$ cat config.mk
export PLATFORM = ihp-sg13g2
export DESIGN_NAME = fetch_unit
export DESIGN_NICKNAME = d
export VERILOG_FILES = /design/src/rtl/fetch_pkg.sv /design/src/rtl/fetch_ifid_reg.sv /design/src/rtl/fetch_unit.sv
export SDC_FILE = /design/constraint.sdc
export NUM_CORES = 1
export LEC_CHECK = 0
export BUFFER_PORTS_ARGS = -buffer_cell sg13g2_buf_2
export CAP_MARGIN = 25
export CELL_PAD_IN_SITES_DETAIL_PLACEMENT = 1
export CELL_PAD_IN_SITES_GLOBAL_PLACEMENT = 2
export CORE_MARGIN = 20
export CORE_UTILIZATION = 35
export DETAILED_ROUTE_END_ITERATION = 10
export PLACE_DENSITY_LB_ADDON = 0.12
export SYNTH_ARGS = -nofsm -noshare
export SYNTH_HDL_FRONTEND = slang
export SYNTH_HIERARCHICAL = 1
export SYNTH_SLANG_ARGS = --single-unit
$ cat constraint.sdc
create_clock -name clk_i -period 2.6 [get_ports clk_i]
set_input_delay 0.13 -clock clk_i [delete_from_list [all_inputs] [get_ports clk_i]]
set_output_delay 0.13 -clock clk_i [all_outputs]
set_load 0.005 [all_outputs]
$ cat src/rtl/fetch_pkg.sv
// Shared state encoding and field constants for the instruction fetch stage.
package fetch_pkg;

  typedef enum logic [1:0] {
    IDLE,
    REQ,
    WAIT,
    FULL
  } fetchState_e;

  localparam int INSTR_W = 32;
  localparam int OP_MSB  = 31;
  localparam int OP_LSB  = 26;
  localparam int PC_STEP = 4;

endpackage

$ cat src/rtl/fetch_ifid_reg.sv
// IF/ID holding register: captures a fetched word with its PC and holds it
// until the decode stage consumes it or a redirect flushes it.
module fetch_ifid_reg
  import fetch_pkg::*;
#(
  parameter int ADDR_W = 32
) (
  input  logic               clk_i,
  input  logic               rst_i,
  input  logic               load_i,
  input  logic               flush_i,
  input  logic [INSTR_W-1:0] instr_i,
  input  logic [ADDR_W-1:0]  pc_i,
  output logic [INSTR_W-1:0] instr_o,
  output logic [ADDR_W-1:0]  pc_o,
  output logic [ADDR_W-1:0]  pc_plus4_o,
  output logic               valid_o
);

  logic [INSTR_W-1:0] instr_q;
  logic [ADDR_W-1:0]  pc_q;
  logic [ADDR_W-1:0]  pcPlus4_q;
  logic               valid_q;

  // Flush only kills the valid bit; the stale payload is never observed as live.
  always_ff @(posedge clk_i or negedge rst_i) begin
    if (!rst_i) begin
      instr_q   <= '0;
      pc_q      <= '0;
      pcPlus4_q <= ADDR_W'(PC_STEP);
      valid_q   <= 1'b0;
    end else if (flush_i) begin
      valid_q <= 1'b0;
    end else if (load_i) begin
      instr_q   <= instr_i;
      pc_q      <= pc_i;
      pcPlus4_q <= pc_i + ADDR_W'(PC_STEP);
      valid_q   <= 1'b1;
    end
  end

  assign instr_o    = instr_q;
  assign pc_o       = pc_q;
  assign pc_plus4_o = pcPlus4_q;
  assign valid_o    = valid_q;

endmodule

$ cat src/rtl/fetch_unit.sv
// Instruction fetch stage: PC, single-outstanding memory handshake and IF/ID.
// Define FETCH_ALIGN_CHECK_EN to trap misaligned redirect targets and halt.
module fetch_unit
  import fetch_pkg::*;
#(
  parameter int               ADDR_W   = 32,
  parameter logic [ADDR_W-1:0] RESET_PC = '0
) (
  input  logic               clk_i,
  input  logic               rst_i,
  output logic               imem_req_o,
  output logic [ADDR_W-1:0]  imem_addr_o,
  input  logic               imem_rvalid_i,
  input  logic [INSTR_W-1:0] imem_rdata_i,
  input  logic               stall_i,
  input  logic               redirect_i,
  input  logic [ADDR_W-1:0]  redirect_pc_i,
  output logic [INSTR_W-1:0] instr_o,
  output logic [5:0]         op_o,
  output logic [ADDR_W-1:0]  pc_o,
  output logic [ADDR_W-1:0]  pc_plus4_o,
  output logic               instr_valid_o,
  output logic               misalign_o
);

  fetchState_e       state_q;
  logic [ADDR_W-1:0] pc_q;
  logic              discard_q;
  logic              redirBad;
  logic              halted;
  logic              ifidLoad;
  logic              ifidFlush;
  logic [ADDR_W-1:0] redirTarget;

  assign redirTarget = redirect_pc_i & {{(ADDR_W-2){1'b1}}, 2'b00};

`ifdef FETCH_ALIGN_CHECK_EN
  logic misalign_q;

  assign redirBad = redirect_i && (redirect_pc_i[1:0] != 2'b00);

  always_ff @(posedge clk_i or negedge rst_i) begin
    if (!rst_i) begin
      misalign_q <= 1'b0;
    end else if (redirBad) begin
      misalign_q <= 1'b1;
    end
  end

  assign misalign_o = misalign_q;
`else
  assign redirBad   = 1'b0;
  assign misalign_o = 1'b0;
`endif

  assign halted = misalign_o;

  assign imem_req_o  = (state_q == REQ) && !redirect_i;
  assign imem_addr_o = pc_q;

  assign ifidLoad  = (state_q == WAIT) && imem_rvalid_i && !discard_q && !redirect_i;
  assign ifidFlush = redirect_i || ((state_q == FULL) && !stall_i);

  // A response that arrives after a redirect belongs to the wrong path and is dropped.
  always_ff @(posedge clk_i or negedge rst_i) begin
    if (!rst_i) begin
      state_q   <= IDLE;
      pc_q      <= RESET_PC;
      discard_q <= 1'b0;
    end else if (redirBad) begin
      state_q   <= IDLE;
      discard_q <= 1'b0;
    end else begin
      if (redirect_i) begin
        pc_q <= redirTarget;
      end
      case (state_q)
        IDLE: begin
          if (!halted) begin
            state_q <= REQ;
          end
        end
        REQ: begin
          if (!redirect_i) begin
            state_q <= WAIT;
          end
        end
        WAIT: begin
          if (imem_rvalid_i) begin
            discard_q <= 1'b0;
            if (redirect_i || discard_q) begin
              state_q <= REQ;
            end else begin
              state_q <= FULL;
              pc_q    <= pc_q + ADDR_W'(PC_STEP);
            end
          end else if (redirect_i) begin
            discard_q <= 1'b1;
          end
        end
        FULL: begin
          if (redirect_i || !stall_i) begin
            state_q <= REQ;
          end
        end
        default: state_q <= IDLE;
      endcase
    end
  end

  fetch_ifid_reg #(
    .ADDR_W(ADDR_W)
  ) uIfid (
    .clk_i      (clk_i),
    .rst_i      (rst_i),
    .load_i     (ifidLoad),
    .flush_i    (ifidFlush),
    .instr_i    (imem_rdata_i),
    .pc_i       (pc_q),
    .instr_o    (instr_o),
    .pc_o       (pc_o),
    .pc_plus4_o (pc_plus4_o),
    .valid_o    (instr_valid_o)
  );

  assign op_o = instr_o[OP_MSB:OP_LSB];

endmodule

==> flow_metrics.tcl <==
set metrics [dict create \
    ant_nets 0 \
    cts_sinks 130 \
    ys_ff_latch 130 \
    die_x_microns 217 \
    grt_util_all_layers 0.0841 \
    failed_checks "max-fanout violations" \
    arrival_ns 2.17 \
    syn2layout_area_growth_pct 43.2 \
    synthFlopType "dfrbpq_1" \
    dr.pass1.iters 6 \
    syn_area_sq_um 10900 \
    drtIter0Drc 193 \
    drcViolationCount 0 \
    seq_area_frac_synth 0.582 \
    setup-violations-final 0 \
    io_buffers 202 \
    vias_per_cell 5.79 \
    gp_congestion 0.593 \
    clk_pin_slew_worst_paths_ns 0.03 \
    cp_data_required_time_ns 2.84 \
    holdBufCountCts 66 \
    fin_crit_ns 1.93 \
    dp.cells 789 \
    grt_use_metal2 0.212 \
    synth_top_area_frac 0.582 \
    n_antenna_cell 0 \
    drv_fanout 1 \
    wl_per_cell_microns 32.5 \
    r2r_slack_ns 0.73 \
    die_area_sq_um 47000 \
    multi_input_area_sq_um 4250 \
    hpwlAfterDp_microns 22100 \
    rsz0062_at_grt "no" \
    dr_total_vias 5242 \
    endpoint_kind "flop" \
    cts.repair.resized 0 \
    antenna_found_initial 0 \
    yosys_warnings 4 \
    regArea_sq_um 6370 \
    worstMarginPinSlew_ns 0.503 \
    fmax_mhz 519 \
    syn_inst 546 \
    relSlewSlack 0.799 \
    start_util 0.356 \
    startpoint_type "primary input" \
    path_class "primary input to flop" \
    fin_nets 975 \
    cts_tree "built" \
    drv_cap 0 \
    numCtsBuffers 49 \
    taps 0 \
    synth_top_area_cell "dfrbpq_1" \
    grt_busiest_layer "Metal2" \
    synthTopCellsByCount "dfrbpq_1 (130), nand2_1 (84), o21ai_1 (65)" \
    postSynthAreaPerCell_sq_um 20.1 \
    clk_latency_ns 0.37 \
    hold_violations 0 \
    fin_crit_sh 0.741 \
    power_leakage_uw 0.996 \
    status "finished with violations" \
    nFillCells 1941 \
    htree_levels 5 \
    synthTopCellsByArea "dfrbpq_1 (58%), mux2_1 (9.9%), nand2_1 (5.6%), o21ai_1 (5.4%), xnor2_1 (4.5%)" \
    vdd_drop_max_mv 4.26 \
    io_pins 206 \
    maxSlewViolCount 0 \
    cp_max_fo 8 \
    yosysMostFrequentCell "dfrbpq_1" \
    synth_fp_nets 615 \
    overflow 0 \
    die_h_microns 217 \
    postCtsSetupRepairBufs 0 \
    routed_wl_microns 29400 \
    core.rowCount 46 \
    grt_pass1_wl_microns 44800 \
    power.density_nw_per_um2 464 \
    drive_gt1_frac 0.294 \
    core_area_sq_um 30700 \
    skew_ns 0.00895 \
    use_metal3 0.133 \
    cts_root_buf "buf_8" \
    clockBufferDepth 3 \
    metal4_usage 0 \
    tns_ns 0 \
    synthDistinctLibCells 31 \
    grt_pass1_vias 5949 \
    grt_max_degree 17 \
    finalNonFillerCells 906 \
    worst_hold_path_type "flop to flop" \
]
## worst max-delay path: stages
cell           delay (ns)
dlygate4sd3_1        0.35
buf_2                0.09
nor2b_2              0.17
and2_1               0.15
nor2b_1              0.15
nor2b_1              0.45
buf_4                0.24
buf_1                0.22
mux2_1               0.23
## final cells by class
| class | count | area share |
|---|---|---|
| Clock inverter | 2 | 0.000695 |
| Clock buffer | 49 | 0.0960 |
| Inverter | 11 | 0.00382 |
| Tie cell | 1 | 0.000463 |
| Timing Repair Buffer | 343 | 0.222 |
| Sequential cell | 130 | 0.406 |
| Multi-Input combinational cell | 370 | 0.271 |
## final timing paths
| path | startpoint | to | cells past startpoint |
|---|---|---|---|
| max reg2reg | discard_q | uIfid/instr_o[14] | 7 |
| min | uIfid/pc_plus4_o[20] | uIfid/pc_plus4_o[20] | 2 |
| min reg2reg | uIfid/pc_plus4_o[20] | uIfid/pc_plus4_o[20] | 2 |
| min in group asynchronous | rst_i | uIfid/pc_o[5] | 2 |
| max | imem_rvalid_i | uIfid/instr_o[14] | 9 |
| max in group asynchronous | rst_i | uIfid/instr_o[7] | 5 |
## metal layers
layer	vias up	wire length (microns)
Metal5	-	0
Metal2	2510	16100
Metal3	28	13100
Metal1	2704	-
Metal4	0	183
## cell usage in the layout (no fill, tap or decap), types with 11 or more instances in the layout
master,netlist,layout
buf_1,31,71
buf_16,0,16
buf_2,1,204
buf_8,0,33
dfrbpq_1,130,130
dlygate4sd3_1,0,66
inv_1,11,13
mux2_1,60,60
nand2_1,84,84
nand3_1,14,14
nand4_1,19,19
nor2_1,11,11
o21ai_1,65,65
xnor2_1,34,34
xor2_1,24,24
## sequential cells by signal (all words and copies together) (netlist names)
register,flops
discard_q,1
imem_addr_o,32
state_q,2
uIfid/instr_o,32
uIfid/pc_o,32
uIfid/pc_plus4_o,30
uIfid/valid_o,1
## per-stage QoR
stage,hold slack (ns),util,power (uW),setup slack (ns),instance area [sq um]
finish,0.278,0.510,7270,0.672,15700
global route,0.283,0.510,7570,0.462,15700
CTS,0.274,0.510,7320,0.642,15700
detailed placement,0.278,0.426,4670,0.622,13100
global placement,0.273,0.426,4630,0.831,13100
floorplan,0.202,-,4000,1.05,10900
## report_power, final
group	switching [uW]	internal, uW
registers	210	3440
clock network	747	1820
logic	457	593
total	1410	5860
## cell families (layout without fill, tap and decap cells)
| group | count (synthesis) | after routing | share of synthesized area |
|---|---|---|---|
| AO/OA/AOI/OAI | 71 | 71 | 0.0593 |
| XOR/XNOR | 58 | 58 | 0.0769 |
| other | 1 | 1 | 0.000663 |
| multiplexers | 61 | 61 | 0.101 |
| buffers and inverters | 45 | 405 | 0.0295 |
| flip-flops | 130 | 130 | 0.582 |
| AND/OR/NAND/NOR | 180 | 180 | 0.151 |
Power figures use the tool's default switching activity.
